==> config.mk <==
export PLATFORM = ihp-sg13g2
export DESIGN_NAME = uart_tx_cfg
export DESIGN_NICKNAME = d
export VERILOG_FILES = /design/src/rtl/uart_pkg.sv /design/src/rtl/uart_baud_gen.sv /design/src/rtl/uart_tx_cfg.sv
export SDC_FILE = /design/constraint.sdc
export NUM_CORES = 1
export LEC_CHECK = 0
export BUFFER_PORTS_ARGS = -buffer_cell sg13g2_buf_4
export CORE_AREA = 18 18 129 132
export CTS_CLUSTER_SIZE = 7
export DETAILED_ROUTE_END_ITERATION = 10
export DIE_AREA = 0 0 147 150
export GPL_ROUTABILITY_DRIVEN = 0
export GPL_TIMING_DRIVEN = 0
export PLACE_DENSITY_LB_ADDON = 0.1
export SLEW_MARGIN = 30
export SYNTH_ARGS = -nofsm -noshare
export SYNTH_HDL_FRONTEND = slang
export SYNTH_SLANG_ARGS = --single-unit
==> constraint.sdc <==
create_clock -name clk -period 2.9 [get_ports clk]
set_input_delay 0.435 -clock clk [delete_from_list [all_inputs] [get_ports clk]]
set_output_delay 0.435 -clock clk [all_outputs]
set_load 0.01 [all_outputs]
==> src/rtl/uart_pkg.sv <==
// Shared encodings for the configurable UART: parity modes, FSM states, divisor floor.
package uart_pkg;

  localparam logic [2:0] PAR_NONE  = 3'd0;
  localparam logic [2:0] PAR_EVEN  = 3'd1;
  localparam logic [2:0] PAR_ODD   = 3'd2;
  localparam logic [2:0] PAR_MARK  = 3'd3;
  localparam logic [2:0] PAR_SPACE = 3'd4;

  localparam int unsigned MIN_DIV = 2;

  typedef enum logic [2:0] {
    ST_IDLE,
    ST_START,
    ST_DATA,
    ST_PARITY,
    ST_STOP,
    ST_BREAK
  } state_t;

  // Undefined parity codes behave as no parity.
  function automatic logic [2:0] norm_par(input logic [2:0] mode);
    return (mode > PAR_SPACE) ? PAR_NONE : mode;
  endfunction

endpackage

==> src/rtl/uart_baud_gen.sv <==
// Loadable bit-period down-counter; tick marks the last cycle of each bit period.
module uart_baud_gen #(
  parameter int unsigned DIV_W = 16
) (
  input  logic             clk,
  input  logic             rst,
  input  logic             restart,
  input  logic [DIV_W-1:0] div,
  output logic             tick
);

  logic [DIV_W-1:0] cnt;

  // Reloads on restart or when a period expires, so periods never drift.
  always_ff @(posedge clk) begin
    if (!rst) begin
      cnt <= '0;
    end else if (restart || cnt == '0) begin
      cnt <= div - DIV_W'(1);
    end else begin
      cnt <= cnt - DIV_W'(1);
    end
  end

  assign tick = (cnt == '0);

endmodule

==> src/rtl/uart_tx_cfg.sv <==
// Runtime-configurable UART transmitter with one-entry holding register and line break.
module uart_tx_cfg
  import uart_pkg::*;
#(
  parameter int unsigned MAX_DATA_BITS = 9,
  parameter int unsigned DIV_W         = 16
) (
  input  logic                     clk,
  input  logic                     rst,
  input  logic [DIV_W-1:0]         baud_div,
  input  logic [3:0]               nbits,
  input  logic [2:0]               par_mode,
  input  logic                     stop2,
  input  logic                     brk,
  input  logic                     in_valid,
  output logic                     in_ready,
  input  logic [MAX_DATA_BITS-1:0] din,
  output logic                     tx,
  output logic                     busy
);

  localparam int unsigned NB_W = 4;

  state_t                   state_q, state_d;
  logic                     tx_d, in_ready_d, busy_d;
  logic [MAX_DATA_BITS-1:0] hold_q, hold_d;
  logic [MAX_DATA_BITS-1:0] shift_q, shift_d;
  logic [NB_W-1:0]          bit_cnt_q, bit_cnt_d;
  logic                     stop_cnt_q, stop_cnt_d;
  logic [DIV_W-1:0]         div_q, div_d;
  logic [NB_W-1:0]          nbits_q, nbits_d;
  logic [2:0]               par_q, par_d;
  logic                     stop2_q, stop2_d;
  logic                     par_bit_q, par_bit_d;
  logic                     mab_q, mab_d;

  logic                     tick, restart, start_frame, mab_restart;
  logic [DIV_W-1:0]         div_clamped, baud_sel;
  logic [NB_W-1:0]          nbits_clamped;
  logic [2:0]               par_norm;
  logic                     data_xor, par_bit_new;

  // Configuration as it would be latched by a frame starting this cycle.
  always_comb begin
    div_clamped   = (baud_div < DIV_W'(MIN_DIV)) ? DIV_W'(MIN_DIV) : baud_div;
    nbits_clamped = (nbits < NB_W'(5)) ? NB_W'(5) :
                    (nbits > NB_W'(MAX_DATA_BITS)) ? NB_W'(MAX_DATA_BITS) : nbits;
    par_norm      = norm_par(par_mode);
    data_xor      = 1'b0;
    for (int i = 0; i < MAX_DATA_BITS; i++) begin
      if (NB_W'(i) < nbits_clamped) data_xor = data_xor ^ hold_q[i];
    end
    case (par_norm)
      PAR_EVEN: par_bit_new = data_xor;
      PAR_ODD:  par_bit_new = ~data_xor;
      PAR_MARK: par_bit_new = 1'b1;
      default:  par_bit_new = 1'b0;
    endcase
  end

  assign restart  = start_frame | mab_restart;
  assign baud_sel = restart ? div_clamped : div_q;

  uart_baud_gen #(.DIV_W(DIV_W)) u_baud (
    .clk     (clk),
    .rst     (rst),
    .restart (restart),
    .div     (baud_sel),
    .tick    (tick)
  );

  always_ff @(posedge clk) begin
    if (!rst) begin
      state_q    <= ST_IDLE;
      tx         <= 1'b1;
      in_ready   <= 1'b1;
      busy       <= 1'b0;
      hold_q     <= '0;
      shift_q    <= '0;
      bit_cnt_q  <= '0;
      stop_cnt_q <= 1'b0;
      div_q      <= DIV_W'(MIN_DIV);
      nbits_q    <= NB_W'(5);
      par_q      <= PAR_NONE;
      stop2_q    <= 1'b0;
      par_bit_q  <= 1'b0;
      mab_q      <= 1'b0;
    end else begin
      state_q    <= state_d;
      tx         <= tx_d;
      in_ready   <= in_ready_d;
      busy       <= busy_d;
      hold_q     <= hold_d;
      shift_q    <= shift_d;
      bit_cnt_q  <= bit_cnt_d;
      stop_cnt_q <= stop_cnt_d;
      div_q      <= div_d;
      nbits_q    <= nbits_d;
      par_q      <= par_d;
      stop2_q    <= stop2_d;
      par_bit_q  <= par_bit_d;
      mab_q      <= mab_d;
    end
  end

  always_comb begin
    state_d     = state_q;
    tx_d        = tx;
    shift_d     = shift_q;
    bit_cnt_d   = bit_cnt_q;
    stop_cnt_d  = stop_cnt_q;
    div_d       = div_q;
    nbits_d     = nbits_q;
    par_d       = par_q;
    stop2_d     = stop2_q;
    par_bit_d   = par_bit_q;
    mab_d       = mab_q;
    hold_d      = hold_q;
    in_ready_d  = in_ready;
    start_frame = 1'b0;
    mab_restart = 1'b0;

    case (state_q)
      ST_IDLE: begin
        tx_d = 1'b1;
        if (mab_q && tick) mab_d = 1'b0;
        if (brk) begin
          state_d = ST_BREAK;
          tx_d    = 1'b0;
          mab_d   = 1'b0;
        end else if (!in_ready && (!mab_q || tick)) begin
          start_frame = 1'b1;
        end
      end
      ST_START: begin
        if (tick) begin
          state_d   = ST_DATA;
          tx_d      = shift_q[0];
          shift_d   = shift_q >> 1;
          bit_cnt_d = '0;
        end
      end
      ST_DATA: begin
        if (tick) begin
          if (bit_cnt_q == nbits_q - NB_W'(1)) begin
            if (par_q != PAR_NONE) begin
              state_d = ST_PARITY;
              tx_d    = par_bit_q;
            end else begin
              state_d    = ST_STOP;
              tx_d       = 1'b1;
              stop_cnt_d = 1'b0;
            end
          end else begin
            tx_d      = shift_q[0];
            shift_d   = shift_q >> 1;
            bit_cnt_d = bit_cnt_q + NB_W'(1);
          end
        end
      end
      ST_PARITY: begin
        if (tick) begin
          state_d    = ST_STOP;
          tx_d       = 1'b1;
          stop_cnt_d = 1'b0;
        end
      end
      ST_STOP: begin
        if (tick) begin
          if (stop2_q && !stop_cnt_q) begin
            stop_cnt_d = 1'b1;
          end else if (!in_ready && !brk) begin
            start_frame = 1'b1;
          end else begin
            state_d = ST_IDLE;
          end
        end
      end
      ST_BREAK: begin
        tx_d = 1'b0;
        // Release restarts the bit timer to guarantee a mark period before any start.
        if (!brk) begin
          state_d     = ST_IDLE;
          tx_d        = 1'b1;
          mab_d       = 1'b1;
          mab_restart = 1'b1;
        end
      end
      default: begin
        state_d = ST_IDLE;
        tx_d    = 1'b1;
      end
    endcase

    if (start_frame) begin
      state_d   = ST_START;
      tx_d      = 1'b0;
      shift_d   = hold_q;
      bit_cnt_d = '0;
      div_d     = div_clamped;
      nbits_d   = nbits_clamped;
      par_d     = par_norm;
      stop2_d   = stop2;
      par_bit_d = par_bit_new;
    end

    // Accept wins over unload so a same-edge refill keeps the register full.
    if (in_valid && in_ready) begin
      hold_d     = din;
      in_ready_d = 1'b0;
    end else if (start_frame) begin
      in_ready_d = 1'b1;
    end

    busy_d = (state_d != ST_IDLE) | ~in_ready_d;
  end

endmodule
==> results.md, run 1 <==
* H-tree Lvls at 4
* Fin. max-slew vios at 0
* PwrDens at 351 nW/um^2
* Critical path type: flip-flop to flip-flop
* Reg clk slew, reported paths at 0.03 ns
* Seq/Total Area, Yosys at 44.4%
* Initial antenna violation count at 0
* RSZ-0062 raised after global routing: no
* Slew @ Worst Pin at 0.314 ns
* GR peak layer: Metal2
* Syn Std Cell Area at 7830 um^2
* Drt total wl at 17100 um
* CP max FO at 8
* Starting Density at 64.7%
* Fin crit share at 70.0%
* Biggest area consumer among synthesized cells: dfrbpq_1
* Placement Setup Slack at 0.783 ns
* Area share of the largest cell type after synthesis at 44.4%
* Largest net degree at the start of global routing at 17
* Ratio of cells with drive above 1 in the final layout at 9.00%
* Pins over their fanout limit at 1
* Max-cap violations at 0
* Antenna cells at 0
* Hpwl dp at 13800 um
* CTS tree: built
* Die Span Y at 150 um
* Number of global-route vias before repair at 4209
* Commonest cells post-synth: dfrbpq_1 (71), nand2_1 (71), a21oi_1 (66)
* Final ANT Viol Nets at 0
* Tap Count at 0
* Kind of start point of the critical path: flip-flop
* Layout Nets at 719
* Cts repair resizes at 0
* Setup TNS at 0 ns
* Hold Path Class: input port to flip-flop
* Mapped Avg Cell Area at 14.7 um^2
* I/O Pins at 40
* GRT Util Overall at 11.1%
* Total CTS buffers at 17
* Slew HR at 87.5%
* Post-CTS Repair Setup Buffers at 0
* I/O Buffers at 37
* #FFs+latches synth at 71
* CP Data Required Time at 3.11 ns
* Clock sinks at 71
* Final hold viol count at 0
* Layout Area Growth over Synthesis at 21.2%
* Achievable Freq at 492 MHz
* Distinct cell type count after synthesis at 30
* Fill count at 533
* Outcome: finished, violations left
* Core footprint at 12100 um^2
* Clk buf depth at 2
* Top cells by area, synth: dfrbpq_1 (44%), a21oi_1 (7.6%), nand2_1 (6.6%)
* Vias per inst at 6.23
* Ys flop type: dfrbpq_1
* Setup slack, reg-to-reg at 0.87 ns
* Metal3 Track Usage GR at 17.7%
* First-pass GRT wire length at 27100 um
* P_leak at 215 nW
* Congestion Overflow GR at 0
* Setup slack after layout at 0.870 ns
* Routing usage on Metal4 at 0.258%
* Metal2 usage in global routing at 27.8%
* DRC Markers at 0
* Die Area at 22100 um^2
* Register Area at 3480 um^2
* Clock Skew at 0.00253 ns
* Cell count after synthesis at 532
* Hold_buf cts at 0
* Worst Path Arrival at 2.24 ns
* Multi-input logic area at 3970 um^2
* Clock Latency Late Sink at 0.34 ns
* Ys Warns at 1
* Failing checks: max-fanout violations
* Max IR drop VDD at 3610 uV
* Root Driver: buf_4
* Via count at 4292
* Final setup fails at 0
* CP endpoint kind: flip-flop
* Initial DRC Count at 383
* Row Count at 29
* Drt pass-1 iters at 5
* DR WL/cell at 24.9 um
* Crit path time final at 2.03 ns
* Die width at 147 um
-- power by group --
part	total (W)	internal, W	switching, W
combinational	0.000985	0.000411	0.000574
sequential	0.00165	0.00156	0.0000865
clock	0.000701	0.000425	0.000276
-- state kept, by name (all words and copies together) (netlist names), 3 cells and up --
name        flops
bit_cnt_q       4
div_q          16
hold_q          9
nbits_q         4
par_q           3
shift_q         9
state_q         3
u_baud.cnt     16
-- layout make-up --
type	count	area share, %
multi-input cells	404	41.8
tie cells	71	5.43
flip-flops and latches	71	36.6
repair buffers	61	7.49
plain buffers	31	2.54
inverters	25	1.43
clock buffers	17	4.13
clock inverters	9	0.516
-- critical path: stages, from the launching register on --
cell	delay, ns
dfrbpq_1	0.21
nor4_2	0.25
nand3_1	0.22
o21ai_1	0.22
nand2_1	0.17
buf_2	0.14
buf_1	0.17
buf_1	0.16
buf_1	0.22
nand2_1	0.09
a21oi_1	0.07
-- cell usage in the layout (no fill, tap or decap), types with 6 or more instances in the layout --
master	Yosys	layout
dfrbpq_1	71	71
a21oi_1	66	66
and2_1	11	11
nor4_1	13	13
buf_8	0	16
buf_1	25	49
nand3_1	23	23
nor2_1	37	37
o21ai_1	40	40
a21o_1	12	12
buf_4	1	39
or2_1	9	9
nand4_1	6	6
mux2_1	20	20
tiehi	1	71
nor3_1	24	24
nor2b_1	10	10
or4_1	6	6
xor2_1	10	10
nand2b_1	13	13
inv_1	25	34
xnor2_1	14	14
nand2_1	71	71
-- worst paths after layout --
path            startpoint        end  cells past startpoint
max reg2reg  u_baud.cnt[2]  div_q[15]                     10
max          u_baud.cnt[2]  div_q[15]                     10
min                 din[3]  hold_q[3]                      3
min reg2reg      par_bit_q  par_bit_q                      2
-- kinds of logic after synthesis --
family | after synthesis | synth area share [%]
simple gates | 236 | 26.4
compound gates | 124 | 15.2
flops | 71 | 44.4
buf+inv | 56 | 4.82
xor+xnor | 24 | 4.45
mux | 20 | 4.63
other cells | 1 | 0.0927
-- metrics by stage --
step | hold slack [ns] | util, % | area (um^2) | std cells | total power [W]
after floorplan | 0.265 | - | 8340 | 602 | 0.00232
after global placement | 0.279 | 73.3 | 8880 | 639 | 0.00254
after detailed placement | 0.293 | 74.8 | 9050 | 663 | 0.00261
after CTS | 0.258 | 78.4 | 9490 | 689 | 0.00331
after global routing | 0.240 | 78.4 | 9490 | 689 | 0.00348
final | 0.267 | 78.4 | 9490 | 689 | 0.00333
-- per-layer routing --
| metal | up-vias | wire (um) | share of wire, % |
|---|---|---|---|
| Metal3 | 207 | 7790 | 46 |
| Metal4 | 4 | 999 | 5.8 |
| Metal2 | 1954 | 8310 | 49 |
| Metal1 | 2127 | - | - |
| Metal5 | - | 20 | 0.12 |
No activity file was read; power rests on OpenSTA's default activity.
==> inputs of run 2 (changes only) <==
--- a/config.mk
+++ b/config.mk
@@ -6,10 +6,10 @@
 export NUM_CORES = 1
 export LEC_CHECK = 0
 export BUFFER_PORTS_ARGS = -buffer_cell sg13g2_buf_4
-export CORE_AREA = 18 18 129 132
+export CORE_AREA = 18 18 134 137
 export CTS_CLUSTER_SIZE = 7
 export DETAILED_ROUTE_END_ITERATION = 10
-export DIE_AREA = 0 0 147 150
+export DIE_AREA = 0 0 152 155
 export GPL_ROUTABILITY_DRIVEN = 0
 export GPL_TIMING_DRIVEN = 0
 export PLACE_DENSITY_LB_ADDON = 0.1
==> constraint.sdc (replaced) <==
create_clock -name clk -period 2.1 [get_ports clk]
set_input_delay 0.315 -clock clk [delete_from_list [all_inputs] [get_ports clk]]
set_output_delay 0.315 -clock clk [all_outputs]
set_load 0.01 [all_outputs]
==> run 2 against run 1 <==
The flow still finishes with violations (max-fanout violations). Die area increased by 6.8%. Flip-flop and latch count unchanged. Clock skew up 0.0021 ns. Clock-buffer cell count stayed put. Routed wire length shrank 1.1%. Clock power rose by 38%. Non-clock buffer count increased by 2. Utilization decreased by 8.3 points. Critical path depth did not move. Power rose by 38%. Setup slack worse by 0.71 ns. Global-route usage is 0.96 points lower. Highest routed layer unchanged.
==> results.md, run 2 (synthesized netlist as in run 1, its figures left out) <==
* GRT Util Overall at 10.1% (was 11.1%)
* Max incr delay on CP at 0.25 ns (about the same)
* Fill count at 691 (was 533)
* CP most frequent cell: buf_1 (unchanged)
* Pins over their fanout limit at 1 (unchanged)
* Outcome: finished, violations left (unchanged)
* Crit path max-delay cell type: nor4_2 (unchanged)
* Reg-to-reg endpoint: div_q[2] (was div_q[15])
* Starting Density at 57.8% (was 64.7%)
* Antenna cells at 0 (unchanged)
* Max layer used: Metal5 (unchanged)
* Min-Delay Endpoint: hold_q[2] (was hold_q[3])
* Crit-path cells: nor4_2 > nand3_1 > o21ai_1 > nand2_1 > buf_2 > buf_1 > buf_1 > buf_1 > nand2_1 > a21oi_1 (unchanged)
* Wl on Metal2 at 8480 um (was 8310 um)
* Worst R2R Path Depth at 10 (unchanged)
* CP Data Required Time at 2.31 ns (was 3.11 ns)
* Core footprint at 13600 um^2 (was 12100 um^2)
* Multi-input logic area at 3970 um^2 (unchanged)
* Routed Metal4 length at 934 um (was 999 um)
* Initial DRC Count at 329 (was 383)
* Clock sinks at 71 (unchanged)
* P_leak at 296 nW (was 215 nW)
* Crit path time final at 1.94 ns (was 2.03 ns)
* Hold_sp: din[2] (was din[3])
* Total CTS buffers at 17 (unchanged)
* Largest net degree at the start of global routing at 17 (unchanged)
* Row Count at 31 (was 29)
* Drt total wl at 16900 um (was 17100 um)
* Layout Area Growth over Synthesis at 21.4% (was 21.2%)
* Max-cap violations at 0 (unchanged)
* Setup slack after layout at 0.163 ns (was 0.870 ns)
* Hold Path Class: input port to flip-flop (unchanged)
* Initial antenna violation count at 0 (unchanged)
* Hpwl dp at 13400 um (was 13800 um)
* CP max FO at 8 (unchanged)
* I/O Buffers at 37 (unchanged)
* Fin crit share at 92.2% (was 70.0%)
* Die width at 152 um (was 147 um)
* Die Area at 23600 um^2 (was 22100 um^2)
* Setup slack, reg-to-reg at 0.16 ns (was 0.87 ns)
* DR WL/cell at 24.5 um (was 24.9 um)
* Die Span Y at 155 um (was 150 um)
* Final hold viol count at 0 (unchanged)
* Most frequent cells in the layout: nand2_1 (71), dfrbpq_1 (71), tiehi (71), a21oi_1 (66), buf_1 (51) (was nand2_1 (71), dfrbpq_1 (71), tiehi (71), a21oi_1 (66), buf_1 (49))
* Placement Setup Slack at 0.107 ns (was 0.783 ns)
* Max IR drop VDD at 5860 uV (was 3610 uV)
* Final ANT Viol Nets at 0 (unchanged)
* CP endpoint kind: flip-flop (unchanged)
* Ratio of cells with drive above 1 in the final layout at 8.97% (was 9.00%)
* Number of global-route vias before repair at 4187 (was 4209)
* Critical path type: flip-flop to flip-flop (unchanged)
* Final core occ at 70.1% (was 78.4%)
* First-pass GRT wire length at 26800 um (was 27100 um)
* Congestion Overflow GR at 0 (unchanged)
* CTS tree: built (unchanged)
* Reg clk slew, reported paths at 0.03 ns (about the same)
* Clock Skew at 0.00468 ns (was 0.00253 ns)
* Slew HR at 85.5% (was 87.5%)
* PwrDens at 484 nW/um^2 (was 351 nW/um^2)
* FF-to-FF Start: u_baud.cnt[2] (unchanged)
* Failing checks: max-fanout violations (unchanged)
* Drt pass-1 iters at 5 (unchanged)
* Worst hold path stage count at 3 (unchanged)
* Kind of start point of the critical path: flip-flop (unchanged)
* Slew @ Worst Pin at 0.363 ns (was 0.314 ns)
* I/O Pins at 40 (unchanged)
* Vias per inst at 6.13 (was 6.23)
* Via count at 4239 (was 4292)
* Fin. max-slew vios at 0 (unchanged)
* Final setup fails at 0 (unchanged)
* Layout Nets at 721 (was 719)
* Tap Count at 0 (unchanged)
* RSZ-0062 raised after global routing: no (unchanged)
* Clock Latency Late Sink at 0.34 ns (about the same)
* H-tree Lvls at 4 (unchanged)
* Root Driver: buf_4 (unchanged)
* Metal3 WL at 7500 um (was 7790 um)
* Clk buf depth at 2 (unchanged)
* Achievable Freq at 516 MHz (was 492 MHz)
* Setup TNS at 0 ns (unchanged)
* Biggest regs: div_q (16), u_baud.cnt (16) (unchanged)
* Worst Path Arrival at 2.15 ns (was 2.24 ns)
* Register Area at 3480 um^2 (unchanged)
* DRC Markers at 0 (unchanged)
run 2: metrics by stage:
step	hold slack, ns	area (um^2)	std cells	total power (W)
2_1_floorplan	0.265	8340	602	0.00320
3_3_place_gp	0.289	8880	639	0.00351
3_5_place_dp	0.291	9050	663	0.00360
4_1_cts	0.136	9490	689	0.00457
5_1_grt	0.116	9510	691	0.00483
6_report	0.149	9510	691	0.00460
run 2: area by class of cell:
| cell class | count | area share (%) |
|---|---|---|
| Multi-Input combinational cell | 404 | 41.7 |
| Sequential cell | 71 | 36.6 |
| Timing Repair Buffer | 63 | 7.64 |
| Tie cell | 71 | 5.42 |
| Clock buffer | 17 | 4.12 |
| Buffer | 31 | 2.54 |
| Inverter | 25 | 1.43 |
| Clock inverter | 9 | 0.515 |
run 2: what timing repair did:
item                                   CTS  global route
endpoints found under the hold margin    0             0
gates resized for setup                  0             0
setup endpoints to repair                0            10
setup buffers                            0             2
hold buffers                             0             0
run 2: how the worst max path moves through the flow:
stage | from | to | slack [ns] | depth (start not counted)
after floorplan | brk | u_baud.cnt[15] | 0.53 | 9
after global placement | baud_div[6] | u_baud.cnt[9] | 0.29 | 8
after detailed placement | brk | div_q[2] | 0.11 | 11
after CTS | u_baud.cnt[2] | div_q[2] | 0.18 | 10
after global routing | u_baud.cnt[2] | par_q[0] | 0.03 | 10
final | u_baud.cnt[2] | div_q[2] | 0.16 | 10
run 2: critical path, delay by kind of cell (launching register included):
kind | cells | cell delay, ns
and+or+nand+nor | 4 | 0.70
AOI/OAI and AO/OA | 2 | 0.28
buffers and inverters | 4 | 0.63
DFF | 1 | 0.21
run 2: per-layer routing:
metal | GRT usage (%) | vias to the layer above
Metal5 | 0 | -
Metal4 | 0.178 | 8
Metal3 | 15.4 | 187
Metal2 | 26.5 | 1909
Metal1 | - | 2135
run 2: where the power goes:
group,switching [W],internal [W]
Sequential,0.000115,0.00215
Clock,0.000382,0.000587
Combinational,0.000794,0.000572
